## src/rtl/pcie_link_stat_monitor.sv

```systemverilog
// rtl/pcie_link_stat_monitor.sv - PCIe link debounce and rotating statistics feeder for the debug UART
//
// Purpose:
//   Synchronises and debounces the raw XDMA link-up indication. Keeps saturating
//   28-bit statistics counters and rotates through them, presenting one tagged
//   word {tag[3:0], value[27:0]} at a time on counter_val.
//
// Optional feature macro: LINK_UPTIME_EN
//   When defined, adds slot 4 (tag 0x5): link uptime in milliseconds for the
//   current session.
//
// Ports:
//   clk          in   axi_aclk
//   rst_n        in   asynchronous active-low reset
//   lnk_up_raw   in   raw user_lnk_up, asynchronous to clk
//   rx_beat      in   one pulse per accepted RX AXIS beat
//   tx_beat      in   one pulse per accepted TX AXIS beat
//   err_pulse    in   one pulse per detected error event
//   clr_stats    in   synchronous clear of all statistics
//   link_up      out  debounced link status (registered)
//   counter_val  out  {tag, value} of the selected statistic (registered)

module pcie_link_stat_monitor #(
  parameter int unsigned CLK_FREQ        = 250_000_000,
  parameter int unsigned DEBOUNCE_CYCLES = 1024,
  parameter int unsigned DWELL_CYCLES    = 250_000_000
) (
  input  logic        clk,
  input  logic        rst_n,
  input  logic        lnk_up_raw,
  input  logic        rx_beat,
  input  logic        tx_beat,
  input  logic        err_pulse,
  input  logic        clr_stats,
  output logic        link_up,
  output logic [31:0] counter_val
);

`ifdef LINK_UPTIME_EN
  localparam int unsigned NUM_SLOTS = 5;
`else
  localparam int unsigned NUM_SLOTS = 4;
`endif
  localparam logic [2:0]  LAST_SLOT = 3'(NUM_SLOTS - 1);
  localparam logic [27:0] SAT_MAX   = 28'hFFF_FFFF;

  function automatic logic [27:0] sat_inc(input logic [27:0] v);
    return (v == SAT_MAX) ? v : v + 28'd1;
  endfunction

  // Synchroniser and debounce
  logic        lnk_s1;
  logic        lnk_s;
  logic [31:0] db_cnt;
  logic        db_hit;
  logic        link_rise;

  // The debounced level flips only after lnk_s has disagreed with it for
  // DEBOUNCE_CYCLES consecutive cycles.
  assign db_hit    = (lnk_s != link_up) && (db_cnt == 32'(DEBOUNCE_CYCLES - 1));
  assign link_rise = db_hit && lnk_s;

  always_ff @(posedge clk or negedge rst_n) begin
    if (!rst_n) begin
      lnk_s1  <= 1'b0;
      lnk_s   <= 1'b0;
      db_cnt  <= '0;
      link_up <= 1'b0;
    end else begin
      lnk_s1 <= lnk_up_raw;
      lnk_s  <= lnk_s1;
      if (lnk_s == link_up) begin
        db_cnt <= '0;
      end else if (db_hit) begin
        link_up <= lnk_s;
        db_cnt  <= '0;
      end else begin
        db_cnt <= db_cnt + 32'd1;
      end
    end
  end

  // Statistics counters; clear has priority over a coincident event
  logic [27:0] flap_cnt;
  logic [27:0] rx_cnt;
  logic [27:0] tx_cnt;
  logic [27:0] err_cnt;

  always_ff @(posedge clk or negedge rst_n) begin
    if (!rst_n) begin
      flap_cnt <= '0;
      rx_cnt   <= '0;
      tx_cnt   <= '0;
      err_cnt  <= '0;
    end else if (clr_stats) begin
      flap_cnt <= '0;
      rx_cnt   <= '0;
      tx_cnt   <= '0;
      err_cnt  <= '0;
    end else begin
      if (link_rise) flap_cnt <= sat_inc(flap_cnt);
      if (rx_beat)   rx_cnt   <= sat_inc(rx_cnt);
      if (tx_beat)   tx_cnt   <= sat_inc(tx_cnt);
      if (err_pulse) err_cnt  <= sat_inc(err_cnt);
    end
  end

`ifdef LINK_UPTIME_EN
  // Millisecond uptime of the current link session
  localparam int unsigned PS_LAST = CLK_FREQ / 1000 - 1;
  logic [31:0] ps_cnt;
  logic [27:0] up_cnt;

  always_ff @(posedge clk or negedge rst_n) begin
    if (!rst_n) begin
      ps_cnt <= '0;
      up_cnt <= '0;
    end else if (clr_stats || link_rise) begin
      // A new session starts from zero; link_up is still 0 on this edge so
      // the prescaler is already idle.
      ps_cnt <= '0;
      up_cnt <= '0;
    end else if (!link_up) begin
      // Hold the last session's uptime while the link is down.
      ps_cnt <= '0;
    end else if (ps_cnt == 32'(PS_LAST)) begin
      ps_cnt <= '0;
      up_cnt <= sat_inc(up_cnt);
    end else begin
      ps_cnt <= ps_cnt + 32'd1;
    end
  end
`else
  logic unused_clk_freq;
  assign unused_clk_freq = ^CLK_FREQ;
`endif

  // Rotation through the implemented slots
  logic [31:0] dwell_cnt;
  logic [2:0]  sel;

  always_ff @(posedge clk or negedge rst_n) begin
    if (!rst_n) begin
      dwell_cnt <= '0;
      sel       <= '0;
    end else if (dwell_cnt == 32'(DWELL_CYCLES - 1)) begin
      dwell_cnt <= '0;
      sel       <= (sel == LAST_SLOT) ? 3'd0 : sel + 3'd1;
    end else begin
      dwell_cnt <= dwell_cnt + 32'd1;
    end
  end

  // Output mux, registered every cycle so it follows live counter values
  logic [31:0] sel_val;

  always_comb begin
    sel_val = {4'h1, flap_cnt};
    case (sel)
      3'd1:    sel_val = {4'h2, rx_cnt};
      3'd2:    sel_val = {4'h3, tx_cnt};
      3'd3:    sel_val = {4'h4, err_cnt};
`ifdef LINK_UPTIME_EN
      3'd4:    sel_val = {4'h5, up_cnt};
`endif
      default: sel_val = {4'h1, flap_cnt};
    endcase
  end

  always_ff @(posedge clk or negedge rst_n) begin
    if (!rst_n) begin
      counter_val <= 32'h1000_0000;
    end else begin
      counter_val <= sel_val;
    end
  end

endmodule

```

## config.mk

```make
export PLATFORM = ihp-sg13g2
export DESIGN_NAME = pcie_link_stat_monitor
export DESIGN_NICKNAME = d
export VERILOG_FILES = /design/src/rtl/pcie_link_stat_monitor.sv
export SDC_FILE = /design/constraint.sdc
export NUM_CORES = 1
export LEC_CHECK = 0
export BUFFER_PORTS_ARGS = -buffer_cell sg13g2_buf_2
export CAP_MARGIN = 20
export CORE_MARGIN = 20
export CORE_UTILIZATION = 45
export CTS_CLUSTER_SIZE = 5
export DETAILED_ROUTE_END_ITERATION = 10
export GPL_ROUTABILITY_DRIVEN = 0
export HOLD_SLACK_MARGIN = 0.03
export PLACE_DENSITY = 0.65
export SLEW_MARGIN = 0
export SYNTH_ARGS = -nofsm -noshare
export SYNTH_HDL_FRONTEND = slang
export SYNTH_SLANG_ARGS = --single-unit
```

## constraint.sdc

```tcl
create_clock -name clk -period 1.39 [get_ports clk]
set_input_delay 0.2085 -clock clk [delete_from_list [all_inputs] [get_ports clk]]
set_output_delay 0.2085 -clock clk [all_outputs]
set_load 0.01 [all_outputs]
```

After elaboration in Yosys (flattened, before gate mapping)
Cells that the tools add are included.

storage, ports and cells
  register bits after elaboration = 214
  logic and storage cells = 62
  output and inout port bits = 33

operators by class
  muxes and demuxes = 17
  equal/unequal tests = 15
  add/subtract/negate cells = 7
  reductions and logical operators = 11
  bitwise gates (word level) = 1

operators by type and width
  operator                                               count
  two-way mux 28 bit                                     12
  adder 28 x 1 -> 28 bit, second input constant          4
  equality test 28 bit, second input constant            4
  two-way mux 32 bit                                     3
  one-hot mux 31 bit (3 select lines)                    1
  adder 32 x 1 -> 32 bit, second input constant          2
  equality test 32 x 10 -> 1 bit, second input constant  1
  equality test 32 x 28 -> 1 bit, second input constant  1
  AND reduction 2 bit                                    5
  inequality test 2 bit, second input constant           4
  nonzero test 2 bit                                     4
  equality test 3 x 2 -> 1 bit, second input constant    2
  adder 3 x 1 -> 3 bit, second input constant            1
  equality test 3 x 1 -> 1 bit, second input constant    1
  two-way mux 3 bit                                      1
  logical AND 1 bit                                      2
  equality test 1 bit                                    1
  inequality test 1 bit                                  1
  NOT 1 bit                                              1

Longest topological paths before layout
Gate-level depths: netlist (run 1).

  depth after elaboration = 5
  gate-level depth with buffers = 10

Worst setup path before layout (run 1)
Ideal clock, no wire load.

  path kind = reg2reg
  start = register db_cnt[0]
  end = register flap_cnt[10]
  setup slack = 0.032 ns
  stages on the path, launching flop included = 10
  required time = 1.268 ns
  arrival = 1.236 ns
  buffers on the path = 4
  cells stage by stage = dfrbpq_1 -> buf_8 -> nand4_1 -> buf_2 -> nor3_1 -> nand4_1 -> buf_1 -> buf_4 -> nor4_1 -> mux2_1

on the way
  longest elaborated chain between the ends = 5

RTL lines
  what                            RTL line  RTL
  start: declaration              54        logic [31:0] db_cnt;
  start signal: assignment        78        db_cnt <= db_cnt + 32'd1;
  equality test 32 x 10 -> 1 bit  60        assign db_hit = (lnk_s != link_up) && (db_cnt == 32'(DEBOUNCE_CYCLES - 1));
  logical AND 1 bit               60
  logical AND 1 bit               61        assign link_rise = db_hit && lnk_s;
  nonzero test 2 bit (no line)    -
  AND reduction 2 bit (no line)   -
  end signal: assignment          101       if (link_rise) flap_cnt <= sat_inc(flap_cnt);
  end: declaration                84        logic [27:0] flap_cnt;

Every way passes these cells.
A chain may end at the register's enable or synchronous reset.

Worst setup path after layout (run 1)
  start = register db_cnt[21]
  end = register flap_cnt[16]

Same word-level chain as after synthesis.

==> results of run 1 <==
[repair_timing]
| action | in CTS | in global routing |
|---|---|---|
| setup buffers | 2 | 21 |
| gates resized for setup | 1 | 42 |
| endpoints found under the hold margin | 1 | 0 |
| pin swaps | 3 | 36 |
| endpoints found under the setup margin | 20 | 78 |
| hold buffers | 1 | 0 |
[per-stage QoR]
step                      util [%]  std cells  total power, mW
after floorplan                  -       1320             8.49
after global placement        49.2       1519             8.66
after detailed placement      49.2       1519             8.67
after CTS                     54.4       1579             16.4
after global routing          55.2       1599             16.6
final                         55.2       1599             16.3
[logic make-up after synthesis]
kind of cell | share of synthesized area [%]
other cells | 0.0337
simple gates | 26.0
flops | 48.4
buf+inv | 7.29
compound gates | 9.37
mux | 4.46
xor+xnor | 4.44
[sequential cells by signal, indices dropped and copies added (netlist names)]
signal and cells:
err_cnt 28, counter_val 31, lnk_s 1, dwell_cnt 32, link_up 1, tx_cnt 28
flap_cnt 28, rx_cnt 28, sel 3, lnk_s1 1, db_cnt 32
[worst max-delay path, cell delays in order, from the launching register on]
cell	delay, ns
dfrbpq_1	0.17
or4_1	0.22
nor3_2	0.15
nand4_1	0.14
buf_4	0.14
buf_16	0.09
nor4_2	0.15
mux2_1	0.19
[path summary, 6_finish.rpt]
kind	start	end	slack (ns)
min	err_pulse	err_cnt[1]$_DFFE_PN0P_	0.15
max reg2reg	db_cnt[21]$_DFF_PN0_	flap_cnt[16]$_DFFE_PN0P_	0.02
max in group asynchronous	rst_n	flap_cnt[10]$_DFFE_PN0P_	0.69
min in group asynchronous	rst_n	dwell_cnt[17]$_DFF_PN0_	0.20
min reg2reg	lnk_s1$_DFF_PN0_	lnk_s$_DFF_PN0_	0.21
max	db_cnt[21]$_DFF_PN0_	flap_cnt[16]$_DFFE_PN0P_	0.02
[cell type report]
| cell class | instances | area share, % |
|---|---|---|
| timing repair buffer | 369 | 12.0 |
| tie | 1 | 0.0279 |
| sequential | 213 | 40.2 |
| clock buffer | 57 | 9.20 |
| clock inverter | 1 | 0.0279 |
| multi-input combinational | 906 | 37.4 |
| inverter | 52 | 1.09 |
[per-layer routing]
metal / track usage, % / vias to the layer above / wire [um]
Metal1: - / 5332 / -
Metal2: 20.5 / 4674 / 21800
Metal3: 12.6 / 253 / 17900
Metal4: 0.124 / 4 / 1620
Metal5: 0 / - / 12
[power breakdown]
group          internal (mW)  switching, mW
Clock                   5.45           2.22
Sequential              8.32        0.00699
Combinational         0.0863          0.193
Total                   13.9           2.42
[cell usage in the layout, fill, tap and decap left out, drive strengths merged, types with 22 or more instances in the layout]
| cell type | netlist | layout |
|---|---|---|
| a21oi | 60 | 60 |
| a22oi | 56 | 56 |
| and3 | 25 | 25 |
| buf | 148 | 425 |
| dfrbpq | 213 | 213 |
| inv | 52 | 53 |
| mux2 | 53 | 53 |
| nand2 | 76 | 76 |
| nand3 | 55 | 55 |
| nand4 | 61 | 61 |
| nor2 | 136 | 136 |
| nor2b | 41 | 41 |
| nor3 | 49 | 49 |
| nor4 | 46 | 46 |
| o21ai | 85 | 85 |
| or3 | 27 | 27 |
| xnor2 | 44 | 44 |
| xor2 | 22 | 22 |
==> results.json, run 1 <==
{
  "synth_top_area_share_pct": 48.4,
  "core_um2": 47100,
  "dpl_worst_slack_ns": -0.0577,
  "finalCriticalPeriod_ns": 1.37,
  "first_pass_iters": 5,
  "n_fill_cell": 2551,
  "syn_inst": 1320,
  "finalWirelength_mm": 41.4,
  "slew_violations": 0,
  "num_antenna_cells": 0,
  "cap_violations": 0,
  "fin_setup_tns_ns": 0,
  "fmax_mhz": 728,
  "clk_pin_slew_ns": 0.02,
  "ir_worst_vdd_uv": 10300,
  "yosysSeqAreaShare_pct": 48.4,
  "die_y_um": 259,
  "wire_per_inst_um": 25.9,
  "hold_ws_ns": 0.152,
  "netlist-cell-type-count": 34,
  "grt_max_degree": 9,
  "antenna_found_initial": 0,
  "drc": 0,
  "grt_pass1_wl_mm": 65.2,
  "nWellTaps": 0,
  "hpwl_mm": 31.2,
  "seqCellArea_um2": 10400,
  "grt_pass1_vias": 10113,
  "drive_gt1_share_pct": 12.7,
  "initial_core_util_pct": 45.8,
  "num_rows": 57,
  "status": "finished, final reports clean",
  "rsz0062_at_grt": "yes",
  "cts_buffer_depth": 3,
  "ys_top_cells_by_area": "dfrbpq_1, nor2_1, mux2_1",
  "worst_pin_slew_ns": 0.309,
  "area_growth_pct": 20.5,
  "yosys.area.top_type": "dfrbpq_1",
  "synth_commonest_cells": "dfrbpq_1, nor2_1, buf_1, o21ai_1, nand2_1",
  "final_net_count": 1602,
  "crit_required_ns": 1.59,
  "finClkSkew_ns": 0.0104,
  "grt_usage_pct": 8.12,
  "crit_fanout": 7,
  "multi_input_area_um2": 9730,
  "startpoint_type": "flip-flop",
  "h-tree-depth": 3,
  "setup_violations": 0,
  "cts_made_buffers": 52,
  "cts_tree": "done",
  "fin_ws_ns": 0.0161,
  "num_vias": 10263,
  "clk_latency_ns": 0.32,
  "synth_area_per_cell_um2": 16.3,
  "synthFlopType": "dfrbpq_1",
  "cellPowerDensity_nw_per_um2": 627,
  "drt_iter0_markers": 563,
  "synth.ff_latch_count": 213,
  "slew_headroom_pct": 87.7,
  "port_buffers": 38,
  "post-route-period-util_pct": 98.8,
  "drv_fanout": 0,
  "worst_hold_path_type": "in -> reg",
  "dpl_cell_area_um2": 23200,
  "cp.arrival_ns": 1.57,
  "syn-num-nets": 1327,
  "ant_nets": 0,
  "cts_num_sinks": 213,
  "synth.most_common_cell": "dfrbpq_1",
  "dieWidth_um": 259,
  "die_area_um2": 67000,
  "hold_depth": 3,
  "endpoint_kind": "flip-flop",
  "critical_path_class": "reg -> reg",
  "leakage_nw": 1470,
  "finalHoldViolCount": 0,
  "fin_area_um2": 26000,
  "root_buffer": "buf_8",
  "ys_warn_count": 1,
  "netlist_area_um2": 21600,
  "io_pins": 40,
  "gr-total-overflow": 0,
  "drt-vias-per-instance": 6.42,
  "ff2ff_path_depth": 7
}
No activity file was read; power rests on OpenSTA's default activity.
==> inputs of run 2 (changes only) <==
--- a/config.mk
+++ b/config.mk
@@ -13,7 +13,6 @@
 export DETAILED_ROUTE_END_ITERATION = 10
 export GPL_ROUTABILITY_DRIVEN = 0
 export HOLD_SLACK_MARGIN = 0.03
-export PLACE_DENSITY = 0.65
 export SLEW_MARGIN = 0
 export SYNTH_ARGS = -nofsm -noshare
 export SYNTH_HDL_FRONTEND = slang
==> constraint.sdc (replaced) <==
create_clock -name clk -period 1.68 [get_ports clk]
set_input_delay 0.252 -clock clk [delete_from_list [all_inputs] [get_ports clk]]
set_output_delay 0.252 -clock clk [all_outputs]
set_load 0.01 [all_outputs]
==> run 2 against run 1 <==
Register-to-register slack gained 0.13 ns. Final area shrank 6.3%. Critical path depth is the same. Setup slack gained 0.13 ns. Critical endpoint is now flap_cnt[17]$_DFFE_PN0P_.
==> results.json, run 2 (same netlist as run 1, synthesis figures left out) <==
{
  "worst_hold_path_type": "in -> reg",
  "core_um2": 47100,
  "power_frac_comb_pct": 1.5,
  "crit_fanout": 8,
  "finalCriticalPeriod_ns": 1.53,
  "wl_metal2_mm": 21.1,
  "clk_latency_ns": 0.31,
  "ir_worst_vdd_uv": 7610,
  "rsz0062_at_grt": "no",
  "first_pass_iters": 5,
  "fin_area_um2": 24400,
  "power_frac_seq_pct": 51.3,
  "crit_required_ns": 1.87,
  "reg2reg_slack_ns": 0.15,
  "wire_per_inst_um": 27.5,
  "grt_usage_pct": 7.80,
  "cts_buffer_depth": 3,
  "finalHoldViolCount": 0,
  "endpoint_kind": "flip-flop",
  "cp_slowest_cell": "dfrbpq_1",
  "cts_made_buffers": 52,
  "layout_common_cells": "dfrbpq_1, buf_1, nor2_1",
  "fin_setup_tns_ns": 0,
  "finClkSkew_ns": 0.00888,
  "p_clk_share_pct": 47.1,
  "die_area_um2": 67000,
  "dpl_worst_slack_ns": 0.126,
  "clk_pin_slew_ns": 0.02,
  "slew_headroom_pct": 82.4,
  "num_vias": 9681,
  "final_net_count": 1440,
  "finalWirelength_mm": 39.5,
  "cellPowerDensity_nw_per_um2": 552,
  "grt_pass1_vias": 9762,
  "cp.arrival_ns": 1.72,
  "port_buffers": 38,
  "hpwl_mm": 29.7,
  "fin_cells": 1437,
  "crit_family": "simple AND/OR/NAND/NOR gates",
  "reg.largest.list": "db_cnt x32, dwell_cnt x32, counter_val x31",
  "drt-vias-per-instance": 6.74,
  "die_y_um": 259,
  "hold_depth": 3,
  "cap_violations": 0,
  "h-tree-depth": 3,
  "startpoint_type": "flip-flop",
  "area_growth_pct": 12.9,
  "final_common_cell": "dfrbpq_1",
  "place_inst": 1375,
  "grt_max_degree": 9,
  "cts_tree": "done",
  "drt_iter0_markers": 602,
  "ctsResizeCount": 0,
  "worst_pin_slew_ns": 0.441,
  "dieWidth_um": 259,
  "leakage_nw": 1560,
  "crit_chain": "or4_1 > nor3_1 > nand4_1 > buf_4 > buf_2 > nor4_2 > mux2_1",
  "critPathMaxStageDelay_ns": 0.21,
  "ff2ff_path_depth": 7,
  "setup_violations": 0,
  "p_int_mw": 11.4,
  "critical_path_class": "reg -> reg",
  "initial_core_util_pct": 45.8,
  "antenna_found_initial": 0,
  "grt_pass1_wl_mm": 62.9,
  "drc": 0,
  "switching_power_mw": 1.98,
  "r2r-start": "db_cnt[26]$_DFF_PN0_",
  "fmax_mhz": 652,
  "path_buf_inv": 2,
  "num_antenna_cells": 0,
  "io_pins": 40,
  "wl_metal3_mm": 17.4,
  "wl_metal4_um": 985,
  "ant_nets": 0,
  "status": "finished, final reports clean",
  "r2r_end": "flap_cnt[17]$_DFFE_PN0P_",
  "fin_ws_ns": 0.146,
  "slew_violations": 0,
  "drive_gt1_share_pct": 9.39,
  "p_sw_share_pct": 14.8,
  "min_to": "rx_cnt[0]$_DFFE_PN0P_",
  "root_buffer": "buf_8",
  "drv_fanout": 0,
  "cts_num_sinks": 213,
  "hp-start": "rx_beat",
  "nWellTaps": 0,
  "dpl_cell_area_um2": 21900,
  "gr-total-overflow": 0,
  "num_rows": 57,
  "post-route-period-util_pct": 91.3
}
==> run 2: worst max path at each step <==
stage / start / to / depth (start not counted)
3_3_place_gp: db_cnt[0]$_DFF_PN0_ / flap_cnt[10]$_DFFE_PN0P_ / 6
6_report: db_cnt[26]$_DFF_PN0_ / flap_cnt[17]$_DFFE_PN0P_ / 7
5_1_grt: db_cnt[5]$_DFF_PN0_ / flap_cnt[7]$_DFFE_PN0P_ / 6
2_1_floorplan: db_cnt[0]$_DFF_PN0_ / flap_cnt[10]$_DFFE_PN0P_ / 9
4_1_cts: db_cnt[0]$_DFF_PN0_ / flap_cnt[7]$_DFFE_PN0P_ / 6
3_5_place_dp: db_cnt[0]$_DFF_PN0_ / flap_cnt[7]$_DFFE_PN0P_ / 6
==> run 2: stage by stage <==
stage                     power (mW)  hold WS, ns  util [%]
after floorplan                 7.03        0.184         -
after global placement          7.15        0.184      46.6
after detailed placement        7.15        0.184      46.6
after CTS                       13.5        0.147      51.7
after global routing            13.7        0.160      51.8
final                           13.4        0.172      51.8
==> run 2: final cells by class <==
type,count,area [um2]
flip-flops and latches,213,10400
clock inverters,1,7.26
repair buffers,207,1680
tie cells,1,7.26
clock buffers,57,2390
fillers,2604,22700
multi-input cells,906,9550
inverters,52,283
==> run 2: repair_timing <==
item | 4_1_cts | 5_1_grt
setup buffers | 0 | 3
endpoints found under the setup margin | 0 | 3
hold buffers | 1 | 0
endpoints found under the hold margin | 1 | 0
==> run 2: power groups by stage <==
stage               Clock, mW  Sequential [mW]  Combinational, mW
finish                   6.33             6.90              0.204
global route             6.60             6.89              0.228
CTS                      6.38             6.89              0.206
detailed placement          0             6.95              0.203
global placement            0             6.95              0.201
floorplan                   0             6.94             0.0808
==> run 2: worst reg2reg max path, delay by kind of cell (launching register included) <==
kind / cells / stage delay [ns]
simple gates: 4 / 0.74
buf+inv: 2 / 0.29
mux: 1 / 0.18
flops: 1 / 0.21
==> run 2: per-layer routing <==
layer | share of wire, % | track usage (%)
Metal5 | 0.043 | 0
Metal2 | 53 | 19.8
Metal4 | 2.5 | 0
Metal3 | 44 | 12.2
==> inputs of run 3 (changes only) <==
--- a/config.mk
+++ b/config.mk
@@ -5,14 +5,16 @@
 export SDC_FILE = /design/constraint.sdc
 export NUM_CORES = 1
 export LEC_CHECK = 0
+export ABC_AREA = 1
 export BUFFER_PORTS_ARGS = -buffer_cell sg13g2_buf_2
 export CAP_MARGIN = 20
-export CORE_MARGIN = 20
-export CORE_UTILIZATION = 45
+export CORE_MARGIN = 17
+export CORE_UTILIZATION = 62
 export CTS_CLUSTER_SIZE = 5
 export DETAILED_ROUTE_END_ITERATION = 10
 export GPL_ROUTABILITY_DRIVEN = 0
 export HOLD_SLACK_MARGIN = 0.03
+export PLACE_DENSITY = 0.83
 export SLEW_MARGIN = 0
 export SYNTH_ARGS = -nofsm -noshare
 export SYNTH_HDL_FRONTEND = slang
==> run 3 against run 2 <==
The flow now finishes with violations (setup timing). Power is 5.5% higher. Cell count is 50% higher. Setup slack worse by 1.5 ns. Synthesized cell count is 7.0% higher. Synthesized area is 4.9% lower. Count of clock-buffer cells in the layout is 13 higher. Clock skew is 0.0068 ns higher. Clock power is 8.1% higher. Die area is 31% lower. Global-route usage is 10 points higher. Critical path depth is 19 higher. Critical endpoint is now tx_cnt[21]$_DFFE_PN0P_. Highest routed layer unchanged.
==> results.json, run 3 <==
{
  "ir_worst_vdd_uv": 10200,
  "grtUsagemetal4_pct": 5.43,
  "crit_family": "simple AND/OR/NAND/NOR gates",
  "slew_violations": 0,
  "core_um2": 32200,
  "dpl_cell_area_um2": 23400,
  "power_mw": 14.2,
  "endpoint_kind": "flip-flop",
  "die_area_um2": 46600,
  "grt_pass1_wl_mm": 96.7,
  "failed_checks": "setup timing",
  "finalWirelength_mm": 85.4,
  "seqCellArea_um2": 10500,
  "dieWidth_um": 216,
  "reg.largest.list": "db_cnt x32, dwell_cnt x32, counter_val x31",
  "hold_depth": 3,
  "ant_nets": 0,
  "rsz0062_at_grt": "yes",
  "post-route-period-util_pct": 182,
  "path_depth": 26,
  "crit_fanout": 7,
  "path_buf_inv": 1,
  "fin_setup_tns_ns": -157.95,
  "yosys.area.top_type": "dfrbpq_1",
  "synthFlopType": "dfrbpq_1",
  "first_pass_iters": 5,
  "drv_fanout": 0,
  "clk_latency_ns": 0.33,
  "netlist-cell-type-count": 31,
  "ff2ff_path_depth": 26,
  "fmax_mhz": 327,
  "clk_pin_slew_ns": 0.02,
  "fin_area_um2": 30300,
  "crit_required_ns": 1.87,
  "synth_commonest_cells": "nand2_1, dfrbpq_1, inv_1, nor2_1, nand3_1",
  "gr-total-overflow": 0,
  "num_rows": 47,
  "n_fill_cell": 461,
  "root_buffer": "buf_8",
  "finalCriticalPeriod_ns": 3.06,
  "status": "finished, violations left",
  "cap_violations": 0,
  "io_pins": 40,
  "fin_ws_ns": -1.38,
  "hpwl_mm": 30.5,
  "drt_iter0_markers": 2450,
  "area_growth_pct": 47.6,
  "ys_top_cells_by_area": "dfrbpq_1, nand2_1, nand3_1",
  "fin_util_pct": 93.9,
  "top_usage_layer": "Metal2",
  "drc": 0,
  "cts_num_sinks": 213,
  "critical_path_class": "reg -> reg",
  "global_route.usage.metal2_pct": 47.9,
  "die_y_um": 216,
  "num_vias": 16337,
  "cts_made_buffers": 52,
  "leakage_nw": 495,
  "slew_headroom_pct": 80.3,
  "synth_area_per_cell_um2": 14.5,
  "cts_tree": "done",
  "synth_top_area_share_pct": 50.9,
  "synth.most_common_cell": "nand2_1",
  "setup_violations": 156,
  "drt-vias-per-instance": 7.58,
  "nWellTaps": 0,
  "cp_slowest_cell": "dfrbpq_2",
  "grt_pass1_vias": 13335,
  "startpoint_type": "flip-flop",
  "syn-num-nets": 1420,
  "finClkSkew_ns": 0.0157,
  "port_buffers": 38,
  "fin_cells": 2156,
  "drive_gt1_share_pct": 25.0,
  "finalHoldViolCount": 0,
  "critPathMaxStageDelay_ns": 0.20,
  "worst_pin_slew_ns": 0.493,
  "crit_top_cell": "nand2_2",
  "metal3_usage_pct": 22.3,
  "wire_per_inst_um": 39.6,
  "h-tree-depth": 3,
  "final_net_count": 2146,
  "cts_buffer_depth": 3,
  "synth.ff_latch_count": 213,
  "ys_warn_count": 1,
  "layout_common_cells": "buf_1, nand2_1, dfrbpq_1",
  "final_common_cell": "buf_1",
  "cp.arrival_ns": 3.25,
  "netlist_area_um2": 20500,
  "cellPowerDensity_nw_per_um2": 468,
  "antenna_found_initial": 0,
  "grt_usage_pct": 18.1,
  "multi_input_area_um2": 9750,
  "worst_hold_path_type": "in -> reg",
  "grt_max_degree": 9,
  "syn_inst": 1413,
  "yosysSeqAreaShare_pct": 50.9,
  "place_inst": 1729,
  "initial_core_util_pct": 63.6,
  "num_antenna_cells": 0
}
[run 3: cell families after synthesis]
kind of cell,synth area share (%)
AND/OR/NAND/NOR,36.9
buffers and inverters,7.20
flip-flops,50.9
AO/OA/AOI/OAI,2.45
XOR/XNOR,2.55
other,0.0354
[run 3: final timing paths]
kind | from | to | slack [ns]
setup / recovery | tx_cnt[0]$_DFFE_PN0P_ | tx_cnt[21]$_DFFE_PN0P_ | -1.38
hold / removal | err_pulse | err_cnt[3]$_DFFE_PN0P_ | 0.19
setup reg to reg | tx_cnt[0]$_DFFE_PN0P_ | tx_cnt[21]$_DFFE_PN0P_ | -1.38
hold reg to reg | lnk_s1$_DFF_PN0_ | lnk_s$_DFF_PN0_ | 0.20
max in group asynchronous | rst_n | rx_cnt[21]$_DFFE_PN0P_ | 0.79
min in group asynchronous | rst_n | counter_val[30]$_DFF_PN0_ | 0.20
[run 3: cell type report]
class | instances | area share, %
sequential | 213 | 34.5
multi-input combinational | 976 | 32.2
clock buffer | 70 | 8.21
timing repair buffer | 741 | 22.0
tie | 1 | 0.0240
clock inverter | 1 | 0.0240
inverter | 154 | 2.95
[run 3: report_power, final]
group / internal [mW] / switching (mW)
sequential: 6.89 / 0.0120
clock: 4.61 / 2.24
combinational: 0.129 / 0.295
total: 11.6 / 2.54
[run 3: what timing repair did]
action                                 in CTS  in global routing
hold buffers                                1                  0
endpoints found under the hold margin       1                  0
gates resized for setup                   113                226
setup endpoints to repair                 139                162
setup buffers                             276                253
pin swaps                                  50                 90
cloned                                      0                  0
[run 3: routing by layer]
| layer | routed length [um] | share of wire [%] |
|---|---|---|
| Metal2 | 33200 | 39 |
| Metal3 | 28800 | 34 |
| Metal4 | 22400 | 26 |
| Metal5 | 978 | 1.1 |
[run 3: through the flow]
stage / hold slack (ns) / setup slack [ns]
after floorplan: 0.184 / -0.716
after global placement: 0.191 / -0.618
after detailed placement: 0.191 / -0.703
after CTS: 0.165 / -0.655
after global routing: 0.179 / -1.50
final: 0.185 / -1.38
[run 3: tightest hold or removal path, stage by stage]
cell and delay (ns):
buf_2 0.10, nand4_1 0.07, nand2_1 0.04
